===== config.mk =====
export PLATFORM = asap7
export DESIGN_NAME = simmem_row_scheduler
export DESIGN_NICKNAME = d
export VERILOG_FILES = /design/src/rtl/simmem_pkg.sv /design/src/rtl/simmem_row_cost_calc.sv /design/src/rtl/simmem_row_scheduler.sv
export SDC_FILE = /design/constraint.sdc
export NUM_CORES = 1
export LEC_CHECK = 0
export BUFFER_PORTS_ARGS = -buffer_cell BUFx2_ASAP7_75t_R
export CAP_MARGIN = 0
export CORE_MARGIN = 2.5
export CORE_UTILIZATION = 39
export CORNER = BC
export CTS_CLUSTER_SIZE = 14
export DETAILED_ROUTE_END_ITERATION = 10
export PLACE_DENSITY = 0.79
export SYNTH_ARGS = -nofsm -noshare
export SYNTH_HDL_FRONTEND = slang
export SYNTH_SLANG_ARGS = --single-unit
export TNS_END_PERCENT = 10

===== constraint.sdc =====
# times in ps, capacitances in fF
create_clock -name clk_i -period 530 [get_ports clk_i]
set_clock_uncertainty 10 [all_clocks]
set_input_delay 26.5 -clock clk_i [delete_from_list [all_inputs] [get_ports clk_i]]
set_output_delay 26.5 -clock clk_i [all_outputs]
set_load 10 [all_outputs]

===== src/rtl/simmem_pkg.sv =====
// ---------------------------------------------------------------------------
// simmem_pkg
// Shared types, constants and helpers for the simulated memory controller.
//   - address/iid types for the write-address and read-address channels
//   - response bank selector (WRSP_BANK / RDATA_BANK)
//   - DRAM timing costs and row-buffer geometry
//   - row scheduler state encoding and helper functions
// ---------------------------------------------------------------------------
package simmem_pkg;

  // Address geometry: a row buffer holds 2**RowBufLenW bytes.
  localparam int unsigned AxAddrWidth = 20;
  localparam int unsigned RowBufLenW  = 10;
  localparam int unsigned RowIdWidth  = AxAddrWidth - RowBufLenW;
  localparam int unsigned AxLenWidth  = 8;

  // Only the low MaxBurstLenField bits of burst_len are meaningful.
  localparam int unsigned MaxBurstLenField = 2;
  localparam int unsigned MaxBurstEffLen   = 2 ** (2 ** MaxBurstLenField - 1);

  localparam int unsigned WriteIidWidth = 4;
  localparam int unsigned ReadIidWidth  = 5;

  // DRAM timing in cycles.
  localparam int unsigned RowHitCost     = 10;
  localparam int unsigned PrechargeCost  = 50;
  localparam int unsigned ActivationCost = 45;

  typedef logic [WriteIidWidth-1:0] write_iid_t;
  typedef logic [ReadIidWidth-1:0]  read_iid_t;
  typedef logic [RowIdWidth-1:0]    row_id_t;

  typedef struct packed {
    logic [AxLenWidth-1:0]  burst_len;
    logic [AxAddrWidth-1:0] addr;
  } waddr_t;

  typedef struct packed {
    logic [AxLenWidth-1:0]  burst_len;
    logic [AxAddrWidth-1:0] addr;
  } raddr_t;

  typedef enum logic {
    WRSP_BANK  = 1'b0,
    RDATA_BANK = 1'b1
  } rsp_bank_type_e;

  typedef enum logic [1:0] {
    SCHED_IDLE,
    SCHED_BUSY,
    SCHED_RELEASE
  } sched_state_e;

  // Row id is the address with the in-row byte offset stripped.
  function automatic row_id_t get_row_id(input logic [AxAddrWidth-1:0] addr);
    return row_id_t'(addr >> RowBufLenW);
  endfunction

  // Number of column accesses charged for a burst length field.
  function automatic int unsigned get_effective_burst_len(
      input logic [MaxBurstLenField-1:0] burst_len);
    return 32'd1 << burst_len;
  endfunction

endpackage


===== src/rtl/simmem_row_cost_calc.sv =====
// ---------------------------------------------------------------------------
// simmem_row_cost_calc
// Purely combinational service-time calculator for one burst.
//   cost = rowcost + effective_burst_len - 1
//   rowcost: HitCost on an open-row hit, ActCost+HitCost with no open row,
//            PreCost+ActCost+HitCost on a row conflict.
// Ports:
//   row_open_i   in   a row is currently held in the row buffer
//   open_row_i   in   id of the open row
//   addr_i       in   burst start address
//   burst_len_i  in   burst length field (only the low bits are used)
//   cost_o       out  service cycles for this burst
// ---------------------------------------------------------------------------
module simmem_row_cost_calc
  import simmem_pkg::*;
#(
  parameter int unsigned HitCost = RowHitCost,
  parameter int unsigned PreCost = PrechargeCost,
  parameter int unsigned ActCost = ActivationCost,
  parameter int unsigned CostW   = 7
) (
  input  logic                   row_open_i,
  input  logic [RowIdWidth-1:0]  open_row_i,
  input  logic [AxAddrWidth-1:0] addr_i,
  input  logic [AxLenWidth-1:0]  burst_len_i,
  output logic [CostW-1:0]       cost_o
);

  logic [MaxBurstLenField-1:0] len_field;
  logic [CostW-1:0]            eff_len;
  logic [CostW-1:0]            rowcost;

  // Upper length bits are illegal upstream and deliberately ignored.
  logic unused_len_hi;
  assign unused_len_hi = ^burst_len_i[AxLenWidth-1:MaxBurstLenField];

  assign len_field = burst_len_i[MaxBurstLenField-1:0];
  assign eff_len   = CostW'(get_effective_burst_len(len_field));

  always_comb begin
    rowcost = CostW'(PreCost + ActCost + HitCost);
    if (!row_open_i) begin
      rowcost = CostW'(ActCost + HitCost);
    end else if (get_row_id(addr_i) == open_row_i) begin
      rowcost = CostW'(HitCost);
    end
  end

  assign cost_o = rowcost + eff_len - CostW'(1);

endmodule


===== src/rtl/simmem_row_scheduler.sv =====
// ---------------------------------------------------------------------------
// simmem_row_scheduler
// Single-bank DRAM timing scheduler. Round-robin arbitrates between write and
// read address bursts, charges a row-buffer dependent delay per burst, then
// releases the burst's iid to the write-response or read-data bank.
// Build option: define SIMMEM_CLOSE_PAGE_EN for a close-page policy (row
// never held open, every burst pays activation); default is open-page.
// Ports:
//   clk_i, rst_ni                  clock, async active-low reset
//   waddr_valid_i/ready_o/i/iid_i  write burst request channel
//   raddr_valid_i/ready_o/i/iid_i  read burst request channel
//   done_valid_o/ready_i           release handshake toward response banks
//   done_type_o                    which bank the release targets
//   done_wiid_o / done_riid_o      released iid (the other one reads 0)
//   row_open_o / open_row_o        row buffer status
//   busy_o                         a burst is in service or awaiting release
// ---------------------------------------------------------------------------
module simmem_row_scheduler
  import simmem_pkg::*;
#(
  parameter int unsigned HitCost = RowHitCost,
  parameter int unsigned PreCost = PrechargeCost,
  parameter int unsigned ActCost = ActivationCost
) (
  input  logic                     clk_i,
  input  logic                     rst_ni,
  input  logic                     waddr_valid_i,
  output logic                     waddr_ready_o,
  input  waddr_t                   waddr_i,
  input  logic [WriteIidWidth-1:0] waddr_iid_i,
  input  logic                     raddr_valid_i,
  output logic                     raddr_ready_o,
  input  raddr_t                   raddr_i,
  input  logic [ReadIidWidth-1:0]  raddr_iid_i,
  output logic                     done_valid_o,
  input  logic                     done_ready_i,
  output rsp_bank_type_e           done_type_o,
  output logic [WriteIidWidth-1:0] done_wiid_o,
  output logic [ReadIidWidth-1:0]  done_riid_o,
  output logic                     row_open_o,
  output logic [RowIdWidth-1:0]    open_row_o,
  output logic                     busy_o
);

  localparam int unsigned CostW = $clog2(PreCost + ActCost + HitCost + MaxBurstEffLen);

  sched_state_e     state_q, state_d;
  logic [CostW-1:0] cnt_q, cnt_d;
  rsp_bank_type_e   last_grant_q, last_grant_d;
  rsp_bank_type_e   type_q, type_d;
  write_iid_t       wiid_q, wiid_d;
  read_iid_t        riid_q, riid_d;

  logic                   grant_w, grant_r;
  logic [AxAddrWidth-1:0] sel_addr;
  logic [AxLenWidth-1:0]  sel_len;
  logic                   calc_row_open;
  row_id_t                calc_open_row;
  logic [CostW-1:0]       cost;

  // Round-robin: on contention grant the type not granted last time.
  // A grant is only issued to a valid requester, so grant == handshake.
  always_comb begin
    grant_w = 1'b0;
    grant_r = 1'b0;
    if (state_q == SCHED_IDLE) begin
      if (waddr_valid_i && raddr_valid_i) begin
        grant_w = (last_grant_q == RDATA_BANK);
        grant_r = (last_grant_q == WRSP_BANK);
      end else begin
        grant_w = waddr_valid_i;
        grant_r = raddr_valid_i;
      end
    end
  end

  assign waddr_ready_o = grant_w;
  assign raddr_ready_o = grant_r;
  assign sel_addr      = grant_r ? raddr_i.addr : waddr_i.addr;
  assign sel_len       = grant_r ? raddr_i.burst_len : waddr_i.burst_len;

`ifdef SIMMEM_CLOSE_PAGE_EN
  // Precharge is hidden after every burst, so each one starts from a closed row.
  assign calc_row_open = 1'b0;
  assign calc_open_row = '0;
  assign row_open_o    = 1'b0;
  assign open_row_o    = '0;
`else
  logic    row_open_q;
  row_id_t open_row_q;

  always_ff @(posedge clk_i or negedge rst_ni) begin
    if (!rst_ni) begin
      row_open_q <= 1'b0;
      open_row_q <= '0;
    end else if (grant_w || grant_r) begin
      row_open_q <= 1'b1;
      open_row_q <= get_row_id(sel_addr);
    end
  end

  assign calc_row_open = row_open_q;
  assign calc_open_row = open_row_q;
  assign row_open_o    = row_open_q;
  assign open_row_o    = open_row_q;
`endif

  simmem_row_cost_calc #(
    .HitCost (HitCost),
    .PreCost (PreCost),
    .ActCost (ActCost),
    .CostW   (CostW)
  ) u_cost_calc (
    .row_open_i  (calc_row_open),
    .open_row_i  (calc_open_row),
    .addr_i      (sel_addr),
    .burst_len_i (sel_len),
    .cost_o      (cost)
  );

  // Counter is loaded with cost-1 so done_valid rises exactly cost cycles
  // after the accepting edge.
  always_comb begin
    state_d      = state_q;
    cnt_d        = cnt_q;
    last_grant_d = last_grant_q;
    type_d       = type_q;
    wiid_d       = wiid_q;
    riid_d       = riid_q;
    case (state_q)
      SCHED_IDLE: begin
        if (grant_w) begin
          state_d      = SCHED_BUSY;
          last_grant_d = WRSP_BANK;
          type_d       = WRSP_BANK;
          wiid_d       = waddr_iid_i;
          cnt_d        = cost - CostW'(1);
        end else if (grant_r) begin
          state_d      = SCHED_BUSY;
          last_grant_d = RDATA_BANK;
          type_d       = RDATA_BANK;
          riid_d       = raddr_iid_i;
          cnt_d        = cost - CostW'(1);
        end
      end
      SCHED_BUSY: begin
        if (cnt_q == '0) begin
          state_d = SCHED_RELEASE;
        end else begin
          cnt_d = cnt_q - CostW'(1);
        end
      end
      SCHED_RELEASE: begin
        if (done_ready_i) begin
          state_d = SCHED_IDLE;
        end
      end
      default: state_d = SCHED_IDLE;
    endcase
  end

  always_ff @(posedge clk_i or negedge rst_ni) begin
    if (!rst_ni) begin
      state_q      <= SCHED_IDLE;
      cnt_q        <= '0;
      last_grant_q <= RDATA_BANK;
      type_q       <= WRSP_BANK;
      wiid_q       <= '0;
      riid_q       <= '0;
    end else begin
      state_q      <= state_d;
      cnt_q        <= cnt_d;
      last_grant_q <= last_grant_d;
      type_q       <= type_d;
      wiid_q       <= wiid_d;
      riid_q       <= riid_d;
    end
  end

  // Release fields are forced to 0 outside RELEASE so idle/reset outputs are clean.
  assign done_valid_o = (state_q == SCHED_RELEASE);
  assign done_type_o  = done_valid_o ? type_q : WRSP_BANK;
  assign done_wiid_o  = (done_valid_o && type_q == WRSP_BANK) ? wiid_q : '0;
  assign done_riid_o  = (done_valid_o && type_q == RDATA_BANK) ? riid_q : '0;
  assign busy_o       = (state_q != SCHED_IDLE);

endmodule


==> results_tabular.tex, run 1 <==
\begin{tabular}{lr}
\hline
Metric & Value \\
\hline
\multicolumn{2}{l}{\textbf{Final layout}} \\
\quad Ant. Diodes & 0 \\
\quad Core utilization of the finished layout & a little over half \\
\quad Post-route design area & between 30 and 40 um\^{}2 \\
\quad Number of nets in the layout & $\sim$390 \\
\quad Fraction of layout instances using a drive strength above 1 & a little under half \\
\quad Layout-stage area growth over the synthesis result & 30.4\% \\
\multicolumn{2}{l}{\textbf{Synth}} \\
\quad Most common cell in the netlist & DFFASRHQNx1\_ASAP7\_75t\_R \\
\quad Post-synthesis sequential area ratio & 39.7\% \\
\quad Post-synthesis cell type with the largest combined area & DFFASRHQNx1\_ASAP7\_75t\_R \\
\quad Count of distinct cell types in the synthesized netlist & 31 \\
\quad Synthesized area & between 20 and 30 um\^{}2 \\
\quad Number of warnings printed during yosys synthesis & 1 \\
\quad Avg Synthesized Cell Area & about 0.14 um\^{}2 \\
\quad Top post-synthesis cells by area & DFFASRHQNx1\_ASAP7\_75t\_R (40\%), AO21x1\_ASAP7\_75t\_R (7.1\%), NOR2x1\_ASAP7\_75t\_R (6.2\%), NAND2x1\_ASAP7\_75t\_R (5.3\%), OA21x2\_ASAP7\_75t\_R (5.2\%) \\
\quad Gate count of the mapped netlist & about 210 \\
\quad Most used standard cells in the synthesized netlist & DFFASRHQNx1\_ASAP7\_75t\_R (31), AO21x1\_ASAP7\_75t\_R (24), NOR2x1\_ASAP7\_75t\_R (21), INVx1\_ASAP7\_75t\_R (20), NAND2x1\_ASAP7\_75t\_R (18) \\
\quad Area fraction of the dominant cell type after synthesis & 39.7\% \\
\quad Number of storage elements in the synthesis netlist & 31 \\
\quad Fraction of registers with async set or reset after synthesis & 100\% \\
\quad Main synth FF type & DFFASRHQNx1\_ASAP7\_75t\_R \\
\multicolumn{2}{l}{\textbf{STA}} \\
\quad RSZ-0062 raised after global routing & false \\
\quad Count of final hold-check violations & 0 \\
\quad Maximum operating frequency & $\sim$3000 MHz \\
\quad Remaining max-slew budget at the tightest pin & 53.4\% \\
\quad Worst setup slack after layout & 193 ps \\
\quad Min Clock Period, post-route & $\sim$340 ps \\
\quad Final setup fails & 0 \\
\quad Worst Max-Slew Pin Slew & 149 ps \\
\quad Fraction of the cycle the final worst path needs & 63.7\% \\
\quad Number of pins with negative max-slew slack in the final report & 0 \\
\quad Total Negative Setup Slacks & 0 ps \\
\multicolumn{2}{l}{\textbf{Route}} \\
\quad Post-detailed-route DRC marker count & 0 \\
\quad First-pass iteration count of the detailed router & 4 \\
\quad Post-route ant nets & 0 \\
\quad Drt initial violations & 57 \\
\quad WL/cell & $\sim$1.8 um \\
\quad Via-to-Cell Ratio & 6.02 \\
\quad Total via count in the routed design & approximately 2300 \\
\quad Drt total wl & 710 um \\
\multicolumn{2}{l}{\textbf{Clocking}} \\
\quad Clock slew at the register clock pins of the worst setup and hold paths & 22 ps \\
\quad Library cell used as clock root buffer & BUFx2\_ASAP7\_75t\_R \\
\quad CTS tree & done \\
\quad Post-CTS setup-driven buffer insertion count & 0 \\
\quad Clock latency at the later pin of the worst-skew pair & 38 ps \\
\quad Number of levels the H-tree was split into & 2 \\
\quad Clock sink count & 31 \\
\quad Number of buffers on the longest clock path & 2 \\
\quad Cts bufs inserted & 5 \\
\multicolumn{2}{l}{\textbf{Run status}} \\
\quad Result of the run & finished clean \\
\multicolumn{2}{l}{\textbf{Power and ir drop}} \\
\quad Maximum ir drop on the vdd rail & roughly 2.4 mV \\
\quad Lkg Pwr & 0.0198 uW \\
\quad Cell area power density & about 15000 nW/um\^{}2 \\
\quad Seq pwr share & 34.3\% \\
\quad Comb power frac & 53.9\% \\
\quad Switching pwr & about 240 uW \\
\quad Switch share & 42.6\% \\
\quad Cell internal pwr & around 320 uW \\
\quad Clock share of power & 11.8\% \\
\multicolumn{2}{l}{\textbf{Critical path}} \\
\quad Arrival time of data at the critical path endpoint & approximately 350 ps \\
\quad Max stage delay on crit path & about 75 ps \\
\quad Startpoint Class & flip-flop \\
\quad Top fanout value on the critical path & 15 \\
\quad Data required, critical path & 545 ps \\
\quad CP endpoint kind & flip-flop \\
\quad Worst setup path class & reg -> reg \\
\quad Cell type of the slowest stage on the worst timing path & DFFASRHQNx1\_ASAP7\_75t\_R \\
\quad Sequence of cells on the critical path & OAI21x1 -> INVx1 -> AND2x2 -> AOI21x1 -> AND5x2 -> AO211x2 -> AO221x2 \\
\multicolumn{2}{l}{\textbf{Global route}} \\
\quad Number of global-route vias before repair & about 2200 \\
\quad Total GRT Usage & under 10\% \\
\quad Wire length of the first global-routing pass & around 1.1 mm \\
\quad Largest net degree at the start of global routing & 32 \\
\quad Total global routing overflow & 0 \\
\multicolumn{2}{l}{\textbf{Placed design}} \\
\quad Port Buffer Count & 62 \\
\quad GP Congestion & 0.525 \\
\quad HPWL after DPL & 570 um \\
\quad Post-place setup slack & roughly 200 ps \\
\quad Area post-placement & approximately 36 um\^{}2 \\
\multicolumn{2}{l}{\textbf{Die}} \\
\quad Core Area & about 72 um\^{}2 \\
\quad Die Ht & 13.7 um \\
\quad Floorplan row count & 31 \\
\quad Top Ports & 95 \\
\quad Initial Util & about 41\% \\
\quad Width of the chip & approximately 14 um \\
\quad Die ar. & about 190 um\^{}2 \\
\multicolumn{2}{l}{\textbf{Run}} \\
\quad Max cap viols & 0 \\
\multicolumn{2}{l}{\textbf{Hold path}} \\
\quad Type of the most critical hold path & in -> reg \\
\hline
\end{tabular}
## metal layers
| metal | GRT usage [%] | share of wire [%] | vias up | wire [um] |
|---|---|---|---|---|
| M7 | 0 | 0 | - | 0 |
| M2 | 7.97 | 33 | 1233 | 231 |
| M4 | 4.00 | 17 | 35 | 119 |
| M5 | 1.91 | 6.1 | 2 | 43 |
| M1 | - | - | 907 | - |
| M6 | 0 | 0 | 0 | 0 |
| M3 | 8.09 | 44 | 139 | 315 |
## registers in the layout, summed over array words and instances, names as in the netlist
register,count
type_q,1
cnt_q,7
state_q,2
open_row_o,10
last_grant_q,1
row_open_o,1
wiid_q,4
riid_q,5
## area by class of cell
class                           count  area, um^2
Multi-Input combinational cell    150        16.0
Clock inverter                      1      0.0729
Inverter                           22       0.991
Fill cell                         391        33.7
Tie cell                           31        1.36
Timing Repair Buffer               81        5.90
Sequential cell                    31        11.8
Clock buffer                        7       0.773
Tap cell                           62        1.81
## kinds of logic after synthesis
group           count (synthesis)  synth area share [%]
simple gates                   67                  21.6
flops                          31                  39.7
other cells                     1                 0.148
buf+inv                        32                  6.30
compound gates                 72                  26.1
xor+xnor                       11                  6.20
## placed cells by master (no fill, tap or decap), types with 11 or more instances in the layout
cell type / netlist / final
AND2x2_ASAP7_75t_R: 11 / 11
AO21x1_ASAP7_75t_R: 24 / 24
BUFx2_ASAP7_75t_R: 8 / 86
DFFASRHQNx1_ASAP7_75t_R: 31 / 31
INVx1_ASAP7_75t_R: 20 / 20
NAND2x1_ASAP7_75t_R: 18 / 18
NOR2x1_ASAP7_75t_R: 21 / 21
OA211x2_ASAP7_75t_R: 11 / 11
OA21x2_ASAP7_75t_R: 15 / 15
TIEHIx1_ASAP7_75t_R: 1 / 31
## per-stage QoR
stage                     cells  hold slack (ps)  power, uW
after global routing        385            0.169        582
after detailed placement    358             31.5        497
after CTS                   378           0.0712        565
final                       385             1.64        563
after global placement      358             31.4        492
after floorplan             244            -9.29        455
## final timing paths
path                           startpoint            to  slack (ps)  depth (start not counted)
max                          last_grant_q      cnt_q[1]         193                          7
min                        waddr_iid_i[0]     wiid_q[0]           2                          3
max reg2reg                  last_grant_q      cnt_q[1]         193                          7
min reg2reg                        type_q        type_q          35                          1
max in group asynchronous          rst_ni  last_grant_q         459                          2
min in group asynchronous          rst_ni      cnt_q[6]           6                          2
## critical path, delay by kind of cell (launching register included)
kind | cells | cell delay (ps)
and+or+nand+nor | 2 | 64
buffers and inverters | 1 | 55
DFF | 1 | 75
AOI/OAI and AO/OA | 4 | 117
## power groups by stage
stage | clock network (uW) | logic [uW] | registers, uW
2_1_floorplan | 0 | 268 | 187
3_3_place_gp | 0 | 298 | 194
3_5_place_dp | 0 | 301 | 196
4_1_cts | 67.8 | 304 | 193
5_1_grt | 70.0 | 316 | 196
6_report | 66.7 | 304 | 193
## timing repair
| action | CTS | global route |
|---|---|---|
| hold buffers | 12 | 7 |
| gates resized for setup | 0 | 0 |
| hold endpoints to repair | 40 | 7 |
(Power assumes the default switching activity.)
==> inputs of run 2 (changes only) <==
clock period = 330 ps   (was 530 ps; I/O delays follow)
==> results_tabular.tex, run 2 (synthesized netlist as in run 1, its figures left out) <==
\begin{tabular}{lr}
\hline
Metric & Value \\
\hline
\multicolumn{2}{l}{\textbf{Die}} \\
\quad Initial Util & 41.0\% (unchanged) \\
\quad Floorplan row count & 31 (unchanged) \\
\quad Width of the chip & 13.7 um (unchanged) \\
\quad Core Area & 72.3 um\^{}2 (unchanged) \\
\quad Die Ht & 13.7 um (unchanged) \\
\quad Top Ports & 95 (unchanged) \\
\quad Die ar. & 188 um\^{}2 (unchanged) \\
\multicolumn{2}{l}{\textbf{Final layout}} \\
\quad Layout-stage area growth over the synthesis result & 34.9\% (was 30.4\%) \\
\quad Ant. Diodes & 0 (unchanged) \\
\quad Most common library cell in the layout ignoring fill and taps & BUFx2\_ASAP7\_75t\_R (unchanged) \\
\quad Fraction of layout instances using a drive strength above 1 & 48.4\% (was 45.5\%) \\
\quad Most frequent cells in the layout & BUFx2\_ASAP7\_75t\_R (101), DFFASRHQNx1\_ASAP7\_75t\_R (31), TIEHIx1\_ASAP7\_75t\_R (31) (was BUFx2\_ASAP7\_75t\_R (86), DFFASRHQNx1\_ASAP7\_75t\_R (31), TIEHIx1\_ASAP7\_75t\_R (31)) \\
\quad Filler cell count in the final layout & 400 (was 391) \\
\quad Number of nets in the layout & 410 (was 392) \\
\quad Number of flip-flops under the largest register name & 10 (unchanged) \\
\multicolumn{2}{l}{\textbf{Power and ir drop}} \\
\quad Clock share of power & 11.8\% (about the same) \\
\quad Cell internal pwr & 526 uW (was 323 uW) \\
\quad Seq pwr share & 33.1\% (was 34.3\%) \\
\quad Lkg Pwr & 0.0207 uW (was 0.0198 uW) \\
\quad Total Power Consumption & 915 uW (was 563 uW) \\
\quad Switch share & 42.5\% (was 42.6\%) \\
\quad Cell area power density & 22900 nW/um\^{}2 (was 14600 nW/um\^{}2) \\
\quad Comb power frac & 55.1\% (was 53.9\%) \\
\quad Maximum ir drop on the vdd rail & 4.19 mV (was 2.35 mV) \\
\quad Switching pwr & 389 uW (was 240 uW) \\
\multicolumn{2}{l}{\textbf{Placed design}} \\
\quad GP Congestion & 0.531 (was 0.525) \\
\quad Port Buffer Count & 62 (unchanged) \\
\quad HPWL after DPL & 571 um (was 570 um) \\
\multicolumn{2}{l}{\textbf{STA}} \\
\quad Fraction of the cycle the final worst path needs & 90.7\% (was 63.7\%) \\
\quad Count of final hold-check violations & 0 (unchanged) \\
\quad Worst Max-Slew Pin Slew & 144 ps (was 149 ps) \\
\quad Min Clock Period, post-route & 299 ps (was 337 ps) \\
\quad Number of pins with negative max-slew slack in the final report & 0 (unchanged) \\
\quad Remaining max-slew budget at the tightest pin & 55.1\% (was 53.4\%) \\
\quad Maximum operating frequency & 3340 MHz (was 2960 MHz) \\
\quad Total Negative Setup Slacks & 0 ps (unchanged) \\
\quad Final setup fails & 0 (unchanged) \\
\quad RSZ-0062 raised after global routing & false (unchanged) \\
\multicolumn{2}{l}{\textbf{Critical path}} \\
\quad Critical register-to-register path endpoint & cnt\_q[1] (unchanged) \\
\quad Startpoint Class & flip-flop (unchanged) \\
\quad Worst setup path class & reg -> reg (unchanged) \\
\quad Endpoint of the most critical setup path & cnt\_q[1] (unchanged) \\
\quad Startpoint of the lowest-slack register-to-register path & state\_q[0] (was last\_grant\_q) \\
\quad Top fanout value on the critical path & 15 (unchanged) \\
\quad Data required, critical path & 346 ps (was 545 ps) \\
\quad Reg2reg setup slack & 31 ps (was 193 ps) \\
\quad Arrival time of data at the critical path endpoint & 315 ps (was 353 ps) \\
\quad CP endpoint kind & flip-flop (unchanged) \\
\quad First element of the critical path & state\_q[0] (was last\_grant\_q) \\
\quad Number of cells on the worst reg-to-reg path & 8 (was 7) \\
\multicolumn{2}{l}{\textbf{Clocking}} \\
\quad Library cell used as clock root buffer & BUFx2\_ASAP7\_75t\_R (unchanged) \\
\quad Clock sink count & 31 (unchanged) \\
\quad Cts bufs inserted & 5 (unchanged) \\
\quad Clock slew at the register clock pins of the worst setup and hold paths & 23 ps (was 22 ps) \\
\quad Number of buffers on the longest clock path & 2 (unchanged) \\
\quad Number of levels the H-tree was split into & 2 (unchanged) \\
\quad CTS tree & done (unchanged) \\
\quad Clock latency at the later pin of the worst-skew pair & 38 ps (about the same) \\
\quad Post-cts sizing count & 0 (unchanged) \\
\multicolumn{2}{l}{\textbf{Route}} \\
\quad Post-detailed-route DRC marker count & 0 (unchanged) \\
\quad Total via count in the routed design & 2410 (was 2316) \\
\quad Drt total wl & 754 um (was 710 um) \\
\quad Wire length the detailed router placed on M2 & 248 um (was 231 um) \\
\quad First-pass iteration count of the detailed router & 4 (unchanged) \\
\quad Post-route ant nets & 0 (unchanged) \\
\quad Wire length on M3 & 345 um (was 315 um) \\
\quad M4 wire length & 119 um (unchanged) \\
\quad Via-to-Cell Ratio & 5.98 (was 6.02) \\
\quad Drt initial violations & 45 (was 57) \\
\quad WL/cell & 1.87 um (was 1.84 um) \\
\multicolumn{2}{l}{\textbf{Global route}} \\
\quad Wire length of the first global-routing pass & 1.16 mm (was 1.10 mm) \\
\quad Total global routing overflow & 0 (unchanged) \\
\quad Largest net degree at the start of global routing & 31 (was 32) \\
\quad Number of global-route vias before repair & 2280 (was 2211) \\
\quad Total GRT Usage & 4.78\% (was 4.44\%) \\
\multicolumn{2}{l}{\textbf{Hold path}} \\
\quad Type of the most critical hold path & in -> reg (unchanged) \\
\quad Worst hold path cell count & 3 (unchanged) \\
\multicolumn{2}{l}{\textbf{Run}} \\
\quad Max cap viols & 0 (unchanged) \\
\multicolumn{2}{l}{\textbf{Run status}} \\
\quad Result of the run & finished clean (unchanged) \\
\hline
\end{tabular}
-- run 2: cell types whose count changed in the layout (fill, tap and decap cells not counted) --
| cell | previous run | this run |
|---|---|---|
| BUFx2_ASAP7_75t_R | 86 | 101 |
| BUFx3_ASAP7_75t_R | 0 | 3 |
-- run 2: what timing repair did --
action / CTS / global route
hold buffers: 32 / 2
setup buffers: 0 / 0
hold endpoints to repair: 47 / 2
-- run 2: layout make-up --
type,count,area [um^2],share of cell area (%)
flip-flops and latches,31,11.8,29.4
well taps,62,1.81,4.52
tie cells,31,1.36,3.39
repair buffers,99,7.26,18.2
multi-input cells,150,16.0,39.9
clock inverters,1,0.0729,0.182
inverters,22,0.991,2.48
clock buffers,7,0.773,1.93
-- run 2: per-stage QoR --
| step | util [%] | setup WS (ps) | instances | hold slack (ps) | instance area (um^2) |
|---|---|---|---|---|---|
| 6_report | 55.3 | 30.8 | 403 | 1.57 | 40.0 |
| 3_3_place_gp | 50.7 | 37.0 | 361 | 21.4 | 36.7 |
| 5_1_grt | 55.3 | 23.8 | 403 | 0.253 | 40.0 |
| 2_1_floorplan | - | 50.0 | 244 | -19.3 | 30.9 |
| 4_1_cts | 55.1 | 31.7 | 401 | 0.0749 | 39.8 |
| 3_5_place_dp | 50.7 | 34.1 | 361 | 21.4 | 36.7 |
-- run 2: power groups by stage --
stage / Clock [uW] / Combinational, uW / Sequential [uW]
2_1_floorplan: 0 / 431 / 300
3_3_place_gp: 0 / 491 / 304
3_5_place_dp: 0 / 496 / 306
4_1_cts: 109 / 505 / 302
5_1_grt: 113 / 525 / 307
6_report: 108 / 504 / 302
-- run 2: critical path, cell delays in order, from the launching register on --
cell and delay, ps:
DFFASRHQNx1_ASAP7_75t_R 55, AND3x4_ASAP7_75t_R 31, OAI21x1_ASAP7_75t_R 35, AO21x1_ASAP7_75t_R 28, XNOR2x2_ASAP7_75t_R 22, AND4x2_ASAP7_75t_R 33, AND5x2_ASAP7_75t_R 30, AO211x2_ASAP7_75t_R 18
AO221x2_ASAP7_75t_R 23
-- run 2: layer usage --
layer,global-route usage (%),vias up
M7,0,-
M6,0,0
M5,1.85,2
M4,3.79,37
M3,8.85,139
M2,9.06,1291
M1,-,941
-- run 2: how the worst min path moves through the flow --
stage | from | end | slack, ps
after floorplan | rst_ni | last_grant_q | -19
after global placement | waddr_iid_i[2] | wiid_q[2] | 21
after detailed placement | waddr_iid_i[2] | wiid_q[2] | 21
after CTS | waddr_i[15] | open_row_o[5] | 0.07
after global routing | raddr_iid_i[3] | riid_q[3] | 0.3
final | waddr_i[12] | open_row_o[2] | 2
==> inputs of run 3 (changes only) <==
--- a/config.mk
+++ b/config.mk
@@ -9,9 +9,10 @@
 export CAP_MARGIN = 0
 export CORE_MARGIN = 2.5
-export CORE_UTILIZATION = 39
+export CORE_UTILIZATION = 45
 export CORNER = BC
 export CTS_CLUSTER_SIZE = 14
 export DETAILED_ROUTE_END_ITERATION = 10
-export PLACE_DENSITY = 0.79
+export PLACE_DENSITY = 0.87
+export SLEW_MARGIN = 20
 export SYNTH_ARGS = -nofsm -noshare
 export SYNTH_HDL_FRONTEND = slang
==> constraint.sdc (replaced) <==
# times in ps, capacitances in fF
create_clock -name clk_i -period 330 [get_ports clk_i]
set_clock_uncertainty 10 [all_clocks]
set_input_delay 33 -clock clk_i [delete_from_list [all_inputs] [get_ports clk_i]]
set_output_delay 33 -clock clk_i [all_outputs]
set_load 10 [all_outputs]
==> results_tabular.tex, run 3 (synthesized netlist as in run 1, its figures left out) <==
\begin{tabular}{lr}
\hline
Metric & Value \\
\hline
\multicolumn{2}{l}{\textbf{Run}} \\
\quad Max cap viols & 0 (unchanged) \\
\multicolumn{2}{l}{\textbf{Critical path}} \\
\quad Top fanout value on the critical path & 15 (unchanged) \\
\quad CP endpoint kind & flip-flop (unchanged) \\
\quad Number of cells on the worst reg-to-reg path & 8 (unchanged) \\
\quad Worst setup path class & reg -> reg (unchanged) \\
\quad Startpoint Class & flip-flop (unchanged) \\
\quad Reg2reg setup slack & 29 ps (was 31 ps) \\
\quad Data required, critical path & 343 ps (was 346 ps) \\
\quad Arrival time of data at the critical path endpoint & 314 ps (was 315 ps) \\
\multicolumn{2}{l}{\textbf{Final layout}} \\
\quad Ant. Diodes & 0 (unchanged) \\
\quad Fraction of layout instances using a drive strength above 1 & 44.7\% (was 48.4\%) \\
\quad Layout-stage area growth over the synthesis result & 28.5\% (was 34.9\%) \\
\quad Filler cell count in the final layout & 320 (was 400) \\
\quad Number of nets in the layout & 387 (was 410) \\
\quad Most common library cell in the layout ignoring fill and taps & BUFx2\_ASAP7\_75t\_R (unchanged) \\
\quad Number of flip-flops under the largest register name & 10 (unchanged) \\
\quad Most frequent cells in the layout & BUFx2\_ASAP7\_75t\_R (80), DFFASRHQNx1\_ASAP7\_75t\_R (31), TIEHIx1\_ASAP7\_75t\_R (31) (was BUFx2\_ASAP7\_75t\_R (101), DFFASRHQNx1\_ASAP7\_75t\_R (31), TIEHIx1\_ASAP7\_75t\_R (31)) \\
\multicolumn{2}{l}{\textbf{Die}} \\
\quad Width of the chip & 13.1 um (was 13.7 um) \\
\quad Core Area & 63.0 um\^{}2 (was 72.3 um\^{}2) \\
\quad Top Ports & 95 (unchanged) \\
\quad Die Ht & 13.1 um (was 13.7 um) \\
\quad Die ar. & 172 um\^{}2 (was 188 um\^{}2) \\
\quad Initial Util & 47.0\% (was 41.0\%) \\
\quad Floorplan row count & 29 (was 31) \\
\multicolumn{2}{l}{\textbf{Clocking}} \\
\quad Post-CTS setup-driven buffer insertion count & 0 (unchanged) \\
\quad Clock slew at the register clock pins of the worst setup and hold paths & 22 ps (was 23 ps) \\
\quad Number of levels the H-tree was split into & 2 (unchanged) \\
\quad Number of buffers on the longest clock path & 2 (unchanged) \\
\quad Library cell used as clock root buffer & BUFx2\_ASAP7\_75t\_R (unchanged) \\
\quad Cts bufs inserted & 5 (unchanged) \\
\quad CTS tree & done (unchanged) \\
\quad Clock sink count & 31 (unchanged) \\
\quad Clock latency at the later pin of the worst-skew pair & 37 ps (was 38 ps) \\
\multicolumn{2}{l}{\textbf{Run status}} \\
\quad Result of the run & finished clean (unchanged) \\
\multicolumn{2}{l}{\textbf{Route}} \\
\quad Drt initial violations & 43 (was 45) \\
\quad First-pass iteration count of the detailed router & 4 (unchanged) \\
\quad M4 wire length & 99 um (was 119 um) \\
\quad Total via count in the routed design & 2373 (was 2410) \\
\quad Via-to-Cell Ratio & 6.31 (was 5.98) \\
\quad Post-route ant nets & 0 (unchanged) \\
\quad Post-detailed-route DRC marker count & 0 (unchanged) \\
\quad Drt total wl & 723 um (was 754 um) \\
\quad Wire length the detailed router placed on M2 & 203 um (was 248 um) \\
\quad WL/cell & 1.92 um (was 1.87 um) \\
\quad Wire length on M3 & 351 um (was 345 um) \\
\multicolumn{2}{l}{\textbf{Global route}} \\
\quad Total global routing overflow & 0 (unchanged) \\
\quad Number of global-route vias before repair & 2318 (was 2280) \\
\quad Largest net degree at the start of global routing & 32 (was 31) \\
\quad Wire length of the first global-routing pass & 1.15 mm (was 1.16 mm) \\
\quad Total GRT Usage & 5.12\% (was 4.78\%) \\
\multicolumn{2}{l}{\textbf{STA}} \\
\quad Final setup fails & 0 (unchanged) \\
\quad RSZ-0062 raised after global routing & false (unchanged) \\
\quad Worst Max-Slew Pin Slew & 150 ps (was 144 ps) \\
\quad Worst setup slack after layout & 29.2 ps (was 30.8 ps) \\
\quad Number of pins with negative max-slew slack in the final report & 0 (unchanged) \\
\quad Maximum operating frequency & 3320 MHz (was 3340 MHz) \\
\quad Min Clock Period, post-route & 301 ps (was 299 ps) \\
\quad Count of final hold-check violations & 0 (unchanged) \\
\quad Remaining max-slew budget at the tightest pin & 53.3\% (was 55.1\%) \\
\quad Total Negative Setup Slacks & 0 ps (unchanged) \\
\quad Fraction of the cycle the final worst path needs & 91.2\% (was 90.7\%) \\
\multicolumn{2}{l}{\textbf{Hold path}} \\
\quad Type of the most critical hold path & in -> reg (unchanged) \\
\quad Worst hold path cell count & 3 (unchanged) \\
\multicolumn{2}{l}{\textbf{Placed design}} \\
\quad GP Congestion & 0.541 (was 0.531) \\
\quad Post-place setup slack & 35.0 ps (was 34.1 ps) \\
\quad HPWL after DPL & 568 um (was 571 um) \\
\quad Port Buffer Count & 62 (unchanged) \\
\multicolumn{2}{l}{\textbf{Power and ir drop}} \\
\quad Maximum ir drop on the vdd rail & 4.21 mV (was 4.19 mV) \\
\quad Cell area power density & 23600 nW/um\^{}2 (was 22900 nW/um\^{}2) \\
\quad Lkg Pwr & 0.0196 uW (was 0.0207 uW) \\
\hline
\end{tabular}
## run 3: changes by cell type in the layout (fill, tap and decap cells not counted), sizes merged
cell / change
INV: -1
BUF: -22
## run 3: timing repair
action	CTS	global route
hold buffers	10	1
resized for setup	0	0
endpoints found under the hold margin	10	3
## run 3: critical path, stage by stage (launching register included)
cell and delay (ps):
DFFASRHQNx1_ASAP7_75t_R 55, AND3x4_ASAP7_75t_R 30, OAI21x1_ASAP7_75t_R 36, AO21x2_ASAP7_75t_R 31, XNOR2x2_ASAP7_75t_R 21, AND4x2_ASAP7_75t_R 32
AND4x2_ASAP7_75t_R 32, XNOR2x2_ASAP7_75t_R 22, OA21x2_ASAP7_75t_R 14
## run 3: stage by stage
stage | std cells | hold slack [ps] | total power [uW] | util [%] | instance area (um^2)
after floorplan | 244 | -2.79 | 731 | - | 30.9
after CTS | 375 | 1.37 | 899 | 60.3 | 38.0
after global routing | 376 | 6.21 | 929 | 60.4 | 38.1
after detailed placement | 357 | 33.9 | 802 | 58.0 | 36.5
after global placement | 357 | 33.0 | 794 | 58.0 | 36.5
final | 376 | 8.15 | 897 | 60.4 | 38.1
## run 3: path summary, 6_finish.rpt
kind	startpoint	endpoint
max in group asynchronous	rst_ni	last_grant_q
worst min-delay path	waddr_iid_i[1]	wiid_q[1]
worst max-delay path	state_q[0]	cnt_q[0]
min in group asynchronous	rst_ni	cnt_q[2]
worst min register to register	type_q	type_q
worst max register to register	state_q[0]	cnt_q[0]
## run 3: layout make-up
cell class	instances	area (um^2)	area share [%]
Inverter	22	0.991	2.60
Tap cell	58	1.69	4.44
Tie cell	31	1.36	3.56
Timing Repair Buffer	76	5.58	14.7
Sequential cell	31	11.8	30.9
Multi-Input combinational cell	150	16.0	41.9
Clock buffer	8	0.744	1.95
## run 3: power by group
| group | switching, uW | internal, uW | total (uW) |
|---|---|---|---|
| combinational | 273 | 226 | 499 |
| clock | 47.6 | 48.3 | 95.9 |
| sequential | 62.4 | 240 | 303 |
| total | 383 | 514 | 897 |
## run 3: per-layer routing
metal	GRT usage, %	vias up	part of all wire [%]
M4	3.36	60	14
M3	10.0	169	49
M5	3.19	0	9.5
M2	8.61	1248	28
M7	0	-	0
M6	0	0	0
M1	-	896	-
